**config.mk**
```make
export PLATFORM = asap7
export DESIGN_NAME = ball_axis_ctrl
export DESIGN_NICKNAME = d
export VERILOG_FILES = /design/src/rtl/ball_axis_ctrl.sv
export SDC_FILE = /design/constraint.sdc
export NUM_CORES = 1
export LEC_CHECK = 0
export BUFFER_PORTS_ARGS = -buffer_cell BUFx2_ASAP7_75t_R
export CAP_MARGIN = 40
export CORE_MARGIN = 1
export CORE_UTILIZATION = 66
export CORNER = TC
export CTS_CLUSTER_SIZE = 8
export DETAILED_ROUTE_END_ITERATION = 10
export GPL_ROUTABILITY_DRIVEN = 0
export PLACE_DENSITY = 0.91
export SLEW_MARGIN = 10
export SYNTH_ARGS = -nofsm -noshare
export SYNTH_HDL_FRONTEND = slang
export SYNTH_SLANG_ARGS = --single-unit
```
**constraint.sdc**
```tcl
# times in ps, capacitances in fF
create_clock -name pclk -period 1480 [get_ports pclk]
set_clock_uncertainty 5 [all_clocks]
set_input_delay 370 -clock pclk [delete_from_list [all_inputs] [get_ports pclk]]
set_output_delay 370 -clock pclk [all_outputs]
set_load 1 [all_outputs]
```
**src/rtl/ball_axis_ctrl.sv**
```systemverilog
// ball_axis_ctrl: single-axis ball motion controller for the Arkanoid core.
// One instance drives X and another drives Y. On every motion tick the
// ball advances by a variable step. It reflects off the walls without
// overshooting them, and it bounces on latched collisions. After each
// bounce, a lockout window stops the ball re-bouncing on the same object.
// Optional feature: define BALL_AXIS_SPEEDUP_EN to add a per-bounce speed
// offset. The offset grows by one per bounce, saturates, and is cleared by
// serve and by reset.
module ball_axis_ctrl #(
    parameter int POS_W         = 12,
    parameter int POS_MIN       = 10,
    parameter int POS_MAX       = 1013,
    parameter int POS_INIT      = 400,
    parameter bit DIR_INIT      = 1'b1,
    parameter int TICK_DIV      = 800000,
    parameter int CNT_W         = 20,
    parameter int SPD_W         = 3,
    parameter int COL_W         = 16,
    parameter int LOCKOUT_TICKS = 4
) (
    input  logic             pclk,
    input  logic             reset,
    input  logic             serve,
    input  logic             launch,
    input  logic             pause,
    input  logic [SPD_W-1:0] speed,
    input  logic [COL_W-1:0] collision_det,
    output logic [POS_W-1:0] pos,
    output logic             dir,
    output logic             moving,
    output logic             bounce,
    output logic             wall_hit
);

    // One guard bit, so that pos+step and the reflection terms never wrap
    localparam int EXT_W  = POS_W + 1;
    localparam int LOCK_W = $clog2(LOCKOUT_TICKS + 1);

    typedef enum logic [1:0] {
        ST_IDLE = 2'd0,
        ST_RUN  = 2'd1,
        ST_HOLD = 2'd2
    } state_t;

    state_t             state_reg, state_next;
    logic [CNT_W-1:0]   cnt_reg, cnt_next;
    logic [LOCK_W-1:0]  lock_reg, lock_next;
    logic               latch_reg, latch_next;
    logic [POS_W-1:0]   pos_reg, pos_next;
    logic               dir_reg, dir_next;
    logic               bounce_reg, bounce_next;
    logic               wall_reg, wall_next;

    logic               running;
    logic               tick;
    logic               col_now;
    logic               col_hit;
    logic [SPD_W-1:0]   base_step;
    logic [SPD_W-1:0]   step;
    logic [EXT_W-1:0]   pos_ext;
    logic [EXT_W-1:0]   step_ext;
    logic [EXT_W-1:0]   up_sum;
    logic [EXT_W-1:0]   dn_pos;
    logic [EXT_W-1:0]   dn_lim;
    logic [EXT_W-1:0]   wall_up_pos;
    logic [EXT_W-1:0]   wall_dn_pos;

    // The counter only advances in RUN when pause is low, so a pause
    // freezes the tick phase exactly where it was
    assign running = (state_reg == ST_RUN) && !pause;
    assign tick    = running && (cnt_reg == CNT_W'(TICK_DIV - 1));
    assign col_now = (state_reg == ST_RUN) && (|collision_det);
    // A collision seen in the tick cycle itself still counts for that tick
    assign col_hit = latch_reg || col_now;

    // A speed of zero would stall the ball, so it is promoted to one
    assign base_step = (speed == '0) ? SPD_W'(1) : speed;

`ifdef BALL_AXIS_SPEEDUP_EN
    logic [SPD_W-1:0] off_reg, off_next;
    logic [SPD_W:0]   step_sum;
    assign step_sum = {1'b0, base_step} + {1'b0, off_reg};
    assign step     = step_sum[SPD_W] ? {SPD_W{1'b1}} : step_sum[SPD_W-1:0];
`else
    assign step = base_step;
`endif

    assign pos_ext     = {1'b0, pos_reg};
    assign step_ext    = EXT_W'(step);
    assign up_sum      = pos_ext + step_ext;
    assign dn_pos      = pos_ext - step_ext;
    assign dn_lim      = EXT_W'(POS_MIN) + step_ext;
    assign wall_up_pos = EXT_W'(2 * POS_MAX) - pos_ext - step_ext;
    assign wall_dn_pos = EXT_W'(2 * POS_MIN) - pos_ext + step_ext;

    // State register
    always_ff @(posedge pclk or negedge reset) begin
        if (!reset) state_reg <= ST_IDLE;
        else        state_reg <= state_next;
    end

    // Next-state logic: serve first, then pause (which beats launch)
    always_comb begin
        state_next = state_reg;
        if (serve) begin
            state_next = ST_IDLE;
        end else begin
            case (state_reg)
                ST_IDLE: if (launch && !pause) state_next = ST_RUN;
                ST_RUN:  if (pause)            state_next = ST_HOLD;
                ST_HOLD: if (!pause)           state_next = ST_RUN;
                default:                       state_next = ST_IDLE;
            endcase
        end
    end

    // Motion datapath: tick counter, collision latch, lockout and position update
    always_comb begin
        pos_next    = pos_reg;
        dir_next    = dir_reg;
        cnt_next    = cnt_reg;
        lock_next   = lock_reg;
        latch_next  = latch_reg;
        bounce_next = 1'b0;
        wall_next   = 1'b0;
`ifdef BALL_AXIS_SPEEDUP_EN
        off_next    = off_reg;
`endif
        if (serve) begin
            pos_next   = POS_W'(POS_INIT);
            dir_next   = DIR_INIT;
            cnt_next   = '0;
            lock_next  = '0;
            latch_next = 1'b0;
`ifdef BALL_AXIS_SPEEDUP_EN
            off_next   = '0;
`endif
        end else if (tick) begin
            cnt_next   = '0;
            latch_next = 1'b0;
            if (dir_reg && (up_sum >= EXT_W'(POS_MAX))) begin
                pos_next  = wall_up_pos[POS_W-1:0];
                dir_next  = 1'b0;
                wall_next = 1'b1;
            end else if (!dir_reg && (pos_ext <= dn_lim)) begin
                pos_next  = wall_dn_pos[POS_W-1:0];
                dir_next  = 1'b1;
                wall_next = 1'b1;
            end else if (col_hit && (lock_reg == '0)) begin
                // Flip the direction and move away. A bounce right next
                // to the opposite wall stops at that wall and does not
                // pass through it.
                dir_next = !dir_reg;
                if (dir_reg) begin
                    pos_next = (pos_ext < dn_lim) ? POS_W'(POS_MIN) : dn_pos[POS_W-1:0];
                end else begin
                    pos_next = (up_sum > EXT_W'(POS_MAX)) ? POS_W'(POS_MAX) : up_sum[POS_W-1:0];
                end
                bounce_next = 1'b1;
                lock_next   = LOCK_W'(LOCKOUT_TICKS);
`ifdef BALL_AXIS_SPEEDUP_EN
                off_next    = (off_reg == {SPD_W{1'b1}}) ? off_reg : off_reg + 1'b1;
`endif
            end else begin
                pos_next = dir_reg ? up_sum[POS_W-1:0] : dn_pos[POS_W-1:0];
            end
            if (!bounce_next && (lock_reg != '0)) lock_next = lock_reg - 1'b1;
        end else begin
            if (running) cnt_next   = cnt_reg + 1'b1;
            if (col_now) latch_next = 1'b1;
        end
    end

    // Datapath registers; reset drops any pending count, latch or lockout
    always_ff @(posedge pclk or negedge reset) begin
        if (!reset) begin
            pos_reg    <= POS_W'(POS_INIT);
            dir_reg    <= DIR_INIT;
            cnt_reg    <= '0;
            lock_reg   <= '0;
            latch_reg  <= 1'b0;
            bounce_reg <= 1'b0;
            wall_reg   <= 1'b0;
`ifdef BALL_AXIS_SPEEDUP_EN
            off_reg    <= '0;
`endif
        end else begin
            pos_reg    <= pos_next;
            dir_reg    <= dir_next;
            cnt_reg    <= cnt_next;
            lock_reg   <= lock_next;
            latch_reg  <= latch_next;
            bounce_reg <= bounce_next;
            wall_reg   <= wall_next;
`ifdef BALL_AXIS_SPEEDUP_EN
            off_reg    <= off_next;
`endif
        end
    end

    assign pos      = pos_reg;
    assign dir      = dir_reg;
    assign moving   = (state_reg == ST_RUN);
    assign bounce   = bounce_reg;
    assign wall_hit = wall_reg;

endmodule

```
==> results of run 1 <==
## per-layer routing
metal | vias up | GRT usage
M1 | 1753 | -
M2 | 2586 | 0.266
M3 | 443 | 0.238
M4 | 37 | 0.0292
M5 | 0 | 0.0196
M6 | 0 | 0
M7 | - | 0
## through the flow
step | power [mW] | instance area, sq um | cells | util
2_1_floorplan | 0.0291 | 60.9 | 515 | -
3_3_place_gp | 0.0314 | 63.4 | 591 | 0.735
3_5_place_dp | 0.0316 | 63.4 | 591 | 0.735
4_1_cts | 0.0506 | 64.3 | 599 | 0.745
5_1_grt | 0.0523 | 64.3 | 599 | 0.745
6_report | 0.0509 | 64.3 | 599 | 0.745
## logic make-up (layout without fill, tap and decap cells)
kind of cell               count (synthesis)  after routing  share of synthesized area
AOI/OAI and AO/OA                        134            134                      0.267
other                                      1             41                   0.000739
adders and majority gates                  9              9                     0.0298
DFF                                       41             41                      0.263
xor gates and xnor gates                  28             28                     0.0762
buffers and inverters                     75             91                     0.0727
and+or+nand+nor                          187            187                      0.291
## power by group through the flow
stage / Combinational, mW / Clock (mW) / Sequential (mW)
after global placement: 0.0109 / 0 / 0.0205
final: 0.0112 / 0.0199 / 0.0198
after detailed placement: 0.0111 / 0 / 0.0205
after global routing: 0.0117 / 0.0208 / 0.0198
after floorplan: 0.00871 / 0 / 0.0204
after CTS: 0.0111 / 0.0198 / 0.0198
## worst register-to-register path, stage delays in order, from the launching register on
cell and delay (ps):
DFFASRHQNx1 113, INVx1 62, FAx1 62, MAJx2 39, AND5x1 54, AND3x1 31
XNOR2x2 38, OR2x2 23, OA211x2 34, AO221x1 32, OA33x2 39, OAI21x1 9
## placed cells by master, fill, tap and decap left out, types with 16 or more instances in the layout
cell and instances:
INVx1 41, XNOR2x2 16, OR3x1 26, DFFASRHQNx1 41, OA21x2 29, OAI21x1 22, AND3x1 28, AO21x1 24
TIEHIx1 41, OR4x1 17, OR2x2 25, BUFx2 44, AND2x2 25, NAND2x1 28
## cell type report
| cell class | count | area share |
|---|---|---|
| Tie cell | 41 | 0.0279 |
| Inverter | 43 | 0.0297 |
| Tap cell | 68 | 0.0309 |
| Clock buffer | 7 | 0.0111 |
| Clock inverter | 1 | 0.00182 |
| Timing Repair Buffer | 40 | 0.0456 |
| Multi-Input combinational cell | 358 | 0.611 |
| Sequential cell | 41 | 0.242 |
## final timing paths
path,slack [ps],depth (start not counted),startpoint,endpoint
max in group asynchronous,1049,1,reset,pos[7]
min,59,1,cnt_reg[10],cnt_reg[10]
max reg2reg,920,11,pos[1],pos[9]
min in group asynchronous,337,1,reset,state_reg[0]
max,667,14,speed[2],lock_reg[2]
min reg2reg,59,1,cnt_reg[10],cnt_reg[10]
==> flow_summary.ini, run 1 <==
[global_route]
grt_pass1_vias = 4264
grt_max_degree = 42
grt-ovfl-total = 0
grt_use_total = 0.114
grt_pass1_wl_um = 2030

[sta]
fmax_mhz = 1230
max_slew_margin = 0.410
setup_violations = 0
whs_ps = 59.2
slew_violations = 0
setup_tns_ps = 0
layout_setup_ws_ps = 667
rsz0062_at_grt = false
period_needed_ps = 813
worst_pin_slew_ps = 189
hold_viol = 0
fin_crit_sh = 0.549

[cts]
htree_levels = 2
cts_tree = done
hold_buffers = 0
insertion_delay_ps = 56
root_buffer = BUFx2
clock_path_buffers = 2
cts_num_sinks = 41
cts_setup_buffers = 0
ctsResizeCount = 0
path_clk_slew_ps = 39
cts_made_buffers = 5

[placement]
io_buffers = 39
place_ws_ps = 609
dp_hpwl_um = 953

[yosys]
synth_cell_types = 39
synth_cells = 475
yosysSeqAreaShare = 0.263
synthArstFlopShare = 1.00
yosys.area.top_type = DFFASRHQNx1
synthTopCellsByArea = DFFASRHQNx1, OA21x2, OAI21x1, XNOR2x2, AND3x1
yosys_register_bits = 41
syn_area_sq_um = 59.2
synth_flop_cell = DFFASRHQNx1
syn_avg_cell_area_sq_um = 0.125
synth_top_area_share = 0.263
synth_commonest_cells = DFFASRHQNx1, INVx1, OA21x2
yosysWarnings = 1

[route]
m3_wirelength_um = 632
drtAntennaViolNets = 0
top_layer = M5
firstDrtPassIters = 4
drc = 0
vias_per_cell = 8.05
wl_m2_um = 405
drt_wl_total_um = 1240
drt_iter0_markers = 213
vias = 4819
routedWlPerCell_um = 2.07
wl_m4_um = 175

[worst_setup_path]
path_buf_inv = 2
startpoint_type = input port
crit_arrival_ps = 842
critPathRequiredTime_ps = 1509
critPathMaxFanout = 14
critPathTopFamily = simple AND/OR/NAND/NOR gates
slowest_stage = OR5x1
critPathKind = in2reg
path_cells = BUFx2 -> NOR2x1 -> NOR2x1 -> OR2x2 -> FAx1 -> INVx1 -> OAI21x1 -> OA211x2 -> OR3x1 -> AND5x1 -> AO21x1 -> AND2x2 -> OR5x1 -> AOI21x1
critPathMaxStageDelay_ps = 52
cp_common_cell = NOR2x1
end_kind = register

[status]
outcome = finished, final reports clean

[floorplanning]
pin_count = 40
rows = 34
fp.dieW_um = 11.5
core_area_sq_um = 86.3
die_area_sq_um = 131
initial_core_util = 0.686
die_height_um = 11.5

[power_and_ir_drop]
p_leak_nw = 54.1
power_switching_mw = 0.0185
power_density_mw_per_mm2 = 792
power.clock.fraction = 0.391
peakVddDrop_v = 0.000374
swShare = 0.365
seq_power_share = 0.388
p_int_mw = 0.0323
p_comb_frac = 0.220

[final_layout]
largest_reg_flops = 20
diodes = 0
multi_input_area_sq_um = 39.3
area_growth_pct = 8.63
drive_above_1_share = 0.335
nets = 562
fillCellCount = 477
regArea_sq_um = 15.5

[min_path]
worstHoldPathType = reg2reg

[run]
maxCapViolations = 0
Note: power is estimated with default switching activity, not from simulation.
==> inputs of run 2 (changes only) <==
- CORE_UTILIZATION: 66 -> 55
- PLACE_DENSITY: 0.91 -> 0.81
- clock period: 1480 -> 695 ps (I/O delays scaled with it)
==> flow_summary.ini, run 2 (same netlist as run 1, synthesis figures left out) <==
[route]
wl_m2_um = 444
routedWlPerCell_um = 2.09
m3_wirelength_um = 650
firstDrtPassIters = 4
vias_per_cell = 7.98
wl_m4_um = 157
drt_iter0_markers = 187
vias = 4866
drtAntennaViolNets = 0
drt_wl_total_um = 1280
drc = 0

[worst_setup_path]
critPathMaxStageDelay_ps = 60
critPathKind = in2reg
reg2reg_slack_ps = 137
path_buf_inv = 4
critPathTopFamily = simple AND/OR/NAND/NOR gates
slowest_stage = FAx1
end_kind = register
critPathRequiredTime_ps = 724
crit_arrival_ps = 622
path_cells = BUFx2 -> BUFx3 -> INVx2 -> FAx1 -> INVx1 -> OAI21x1 -> OA211x2 -> OR3x1 -> AND5x1 -> AO21x1 -> AND2x2 -> OR5x1 -> AOI21x1
critPathMaxFanout = 12
startpoint_type = input port

[global_route]
grt_use_total = 0.101
grt-ovfl-total = 0
grt_pass1_wl_um = 2060
grt_pass1_vias = 4335
grt_max_degree = 42

[final_layout]
area_growth_pct = 9.49
nets = 565
diodes = 0
largest_reg_flops = 20
final-instance-count-excl-fill = 610
layout_common_cells = BUFx2, INVx1, DFFASRHQNx1, TIEHIx1, OA21x2
mostFrequentLayoutCell = BUFx2
drive_above_1_share = 0.339
fillCellCount = 570

[sta]
worst_pin_slew_ps = 189
hold_viol = 0
fmax_mhz = 1690
slew_violations = 0
max_slew_margin = 0.409
layout_setup_ws_ps = 102
setup_tns_ps = 0
fin_crit_sh = 0.853
setup_violations = 0
period_needed_ps = 593
rsz0062_at_grt = false

[power_and_ir_drop]
power_switching_mw = 0.0396
swShare = 0.361
peakVddDrop_v = 0.00135
power.clock.fraction = 0.396
p_leak_nw = 54.5
p_comb_frac = 0.221
seq_power_share = 0.383
p_int_mw = 0.0701
power_density_mw_per_mm2 = 1700

[floorplanning]
initial_core_util = 0.559
core_area_sq_um = 106
pin_count = 40
die_height_um = 12.4
rows = 38
fp.dieW_um = 12.4
die_area_sq_um = 153

[cts]
ctsResizeCount = 0
clock_path_buffers = 2
cts_setup_buffers = 0
path_clk_slew_ps = 39
htree_levels = 2
insertion_delay_ps = 57
root_buffer = BUFx2
cts_num_sinks = 41
cts_made_buffers = 5
cts_tree = done
hold_buffers = 0

[status]
outcome = finished, final reports clean

[min_path]
worstHoldPathType = reg2reg

[run]
maxCapViolations = 0

[placement]
io_buffers = 39
dp.cells = 602
dp_hpwl_um = 959
place_ws_ps = 43.9
[run 2: cell count changes in the layout (fill, tap and decap cells not counted)]
| cell | before | now |
|---|---|---|
| BUFx3 | 1 | 4 |
| BUFx10 | 0 | 1 |
| INVx5 | 0 | 1 |
| BUFx8 | 2 | 1 |
| INVx6 | 1 | 0 |
[run 2: cell type report]
type                       instances  area (sq um)  share of cell area
multi-input combinational        358          39.3               0.606
tie                               41          1.79              0.0277
tap                               76          2.22              0.0342
sequential                        41          15.5               0.240
clock buffer                       7         0.744              0.0115
inverter                          43          1.91              0.0295
timing repair buffer              43          3.19              0.0493
clock inverter                     1         0.102             0.00158
[run 2: per-layer routing]
| metal | part of all wire | vias to the layer above | GRT usage |
|---|---|---|---|
| M1 | - | 1758 | - |
| M2 | 0.35 | 2684 | 0.241 |
| M3 | 0.51 | 397 | 0.212 |
| M4 | 0.12 | 27 | 0.0247 |
| M5 | 0.018 | 0 | 0.0142 |
| M6 | 0 | 0 | 0 |
| M7 | 0 | - | 0 |
[run 2: final timing paths]
check                                  from     endpoint  depth (start not counted)
worst max-delay path               speed[1]  lock_reg[2]                         13
worst min-delay path            cnt_reg[10]  cnt_reg[10]                          1
worst max register to register       pos[1]       pos[9]                         11
worst min register to register  cnt_reg[10]  cnt_reg[10]                          1
max in group asynchronous             reset       pos[7]                          1
min in group asynchronous             reset  cnt_reg[11]                          1
[run 2: power groups by stage]
| stage | registers (mW) | clock network (mW) | logic (mW) |
|---|---|---|---|
| 2_1_floorplan | 0.0435 | 0 | 0.0185 |
| 3_3_place_gp | 0.0436 | 0 | 0.0237 |
| 3_5_place_dp | 0.0437 | 0 | 0.0240 |
| 4_1_cts | 0.0421 | 0.0435 | 0.0240 |
| 5_1_grt | 0.0421 | 0.0452 | 0.0254 |
| 6_report | 0.0421 | 0.0434 | 0.0243 |
[run 2: through the flow]
stage | instance area, sq um | hold slack, ps | util | total power [mW]
floorplan | 60.9 | 57.2 | - | 0.0620
global placement | 63.9 | 60.3 | 0.604 | 0.0673
detailed placement | 63.9 | 61.5 | 0.604 | 0.0677
CTS | 64.8 | 59.0 | 0.612 | 0.110
global route | 64.8 | 62.1 | 0.612 | 0.113
finish | 64.8 | 58.5 | 0.612 | 0.110
==> inputs of run 3 (changes only) <==
- CAP_MARGIN: 40 -> 20
- MAX_ROUTING_LAYER: default -> M5
==> flow_summary.ini, run 3 (same netlist as run 1, synthesis figures left out) <==
[global_route]
grt_use_total = 0.134
grt_max_degree = 42
grt_pass1_vias = 4290
grt-ovfl-total = 0
grt_pass1_wl_um = 2060

[sta]
fmax_mhz = 1680
setup_tns_ps = 0
worst_pin_slew_ps = 197
slew_violations = 0
fin_crit_sh = 0.856
rsz0062_at_grt = false
hold_viol = 0
max_slew_margin = 0.384
setup_violations = 0
period_needed_ps = 595

[floorplanning]
die_area_sq_um = 153
fp.dieW_um = 12.4
core_area_sq_um = 106
initial_core_util = 0.559
rows = 38
die_height_um = 12.4
pin_count = 40

[worst_setup_path]
startpoint_type = input port
path_cells = BUFx2 -> BUFx3 -> INVx2 -> FAx1 -> INVx1 -> OAI21x1 -> OA211x2 -> OR3x1 -> AND5x1 -> AO21x1 -> AND2x2 -> OR5x1 -> AOI21x1
critPathKind = in2reg
critPathMaxStageDelay_ps = 61
rr_worst_depth = 11
reg2reg_slack_ps = 132
end_kind = register
critPathTopFamily = simple AND/OR/NAND/NOR gates
critPathRequiredTime_ps = 725
critPathMaxFanout = 12
path_buf_inv = 4
slowest_stage = FAx1
reg2reg_to = pos[9]
reg2reg_from = pos[1]
crit_arrival_ps = 625

[final_layout]
area_growth_pct = 9.12
diodes = 0
utilization = 0.610
layout_common_cells = BUFx2, INVx1, DFFASRHQNx1, TIEHIx1, OA21x2
largest_reg_flops = 20
mostFrequentLayoutCell = BUFx2
nets = 565
drive_above_1_share = 0.339
final_area_sq_um = 64.5

[min_path]
hold_path.startpoint = cnt_reg[10]
worstHoldPathType = reg2reg
holdPathStages = 1
hold_end = cnt_reg[10]

[cts]
htree_levels = 2
hold_buffers = 0
cts_made_buffers = 5
path_clk_slew_ps = 41
cts_tree = done
cts_num_sinks = 41
ctsResizeCount = 0
insertion_delay_ps = 57
root_buffer = BUFx2
clock_path_buffers = 2
cts_setup_buffers = 0

[route]
wl_m4_um = 155
firstDrtPassIters = 4
drtAntennaViolNets = 0
drc = 0
m3_wirelength_um = 650
wl_m2_um = 456
top_layer = M5
vias_per_cell = 7.93
vias = 4838
drt_wl_total_um = 1290
drt_iter0_markers = 235
routedWlPerCell_um = 2.11

[run]
maxCapViolations = 0

[power_and_ir_drop]
power_density_mw_per_mm2 = 1580
peakVddDrop_v = 0.000687
p_leak_nw = 54.2

[placement]
io_buffers = 39
dpl_cell_area_sq_um = 63.9
dp_hpwl_um = 968

[status]
outcome = finished, final reports clean
## run 3: cell type report
| cell class | instances | area, sq um |
|---|---|---|
| tie | 41 | 1.79 |
| clock buffer | 5 | 0.365 |
| inverter | 43 | 1.91 |
| tap | 76 | 2.22 |
| timing repair buffer | 43 | 3.19 |
| clock inverter | 3 | 0.262 |
| fill | 556 | 41.3 |
| sequential | 41 | 15.5 |
| multi-input combinational | 358 | 39.3 |
## run 3: worst max-delay path by stage
stage                     slack [ps]  startpoint           to  cells past startpoint
after floorplan                   65    speed[1]       pos[9]                     14
after global placement            61    speed[2]       pos[9]                     14
after detailed placement          45    speed[1]  lock_reg[2]                     13
after CTS                        105    speed[1]  lock_reg[2]                     13
after global routing              90    speed[1]  lock_reg[2]                     13
final                            100    speed[1]  lock_reg[2]                     13
## run 3: stage by stage
stage | power (mW) | hold slack (ps) | cells | setup slack, ps
floorplan | 0.0620 | 57.2 | 515 | 64.7
global placement | 0.0673 | 60.3 | 602 | 61.0
detailed placement | 0.0677 | 60.3 | 602 | 44.9
CTS | 0.102 | 57.6 | 610 | 105
global route | 0.105 | 61.3 | 610 | 89.6
finish | 0.102 | 57.9 | 610 | 100
## run 3: power by group
part	internal (mW)	switching [mW]	total, mW
Combinational	0.0100	0.0142	0.0243
Clock	0.00963	0.0258	0.0355
Sequential	0.0410	0.00109	0.0420
Total	0.0606	0.0411	0.102
## run 3: layer usage
metal | vias to the layer above | global-route usage
M7 | - | -
M6 | 0 | -
M5 | 0 | 0.0166
M4 | 37 | 0.0189
M3 | 394 | 0.215
M2 | 2650 | 0.247
M1 | 1757 | -
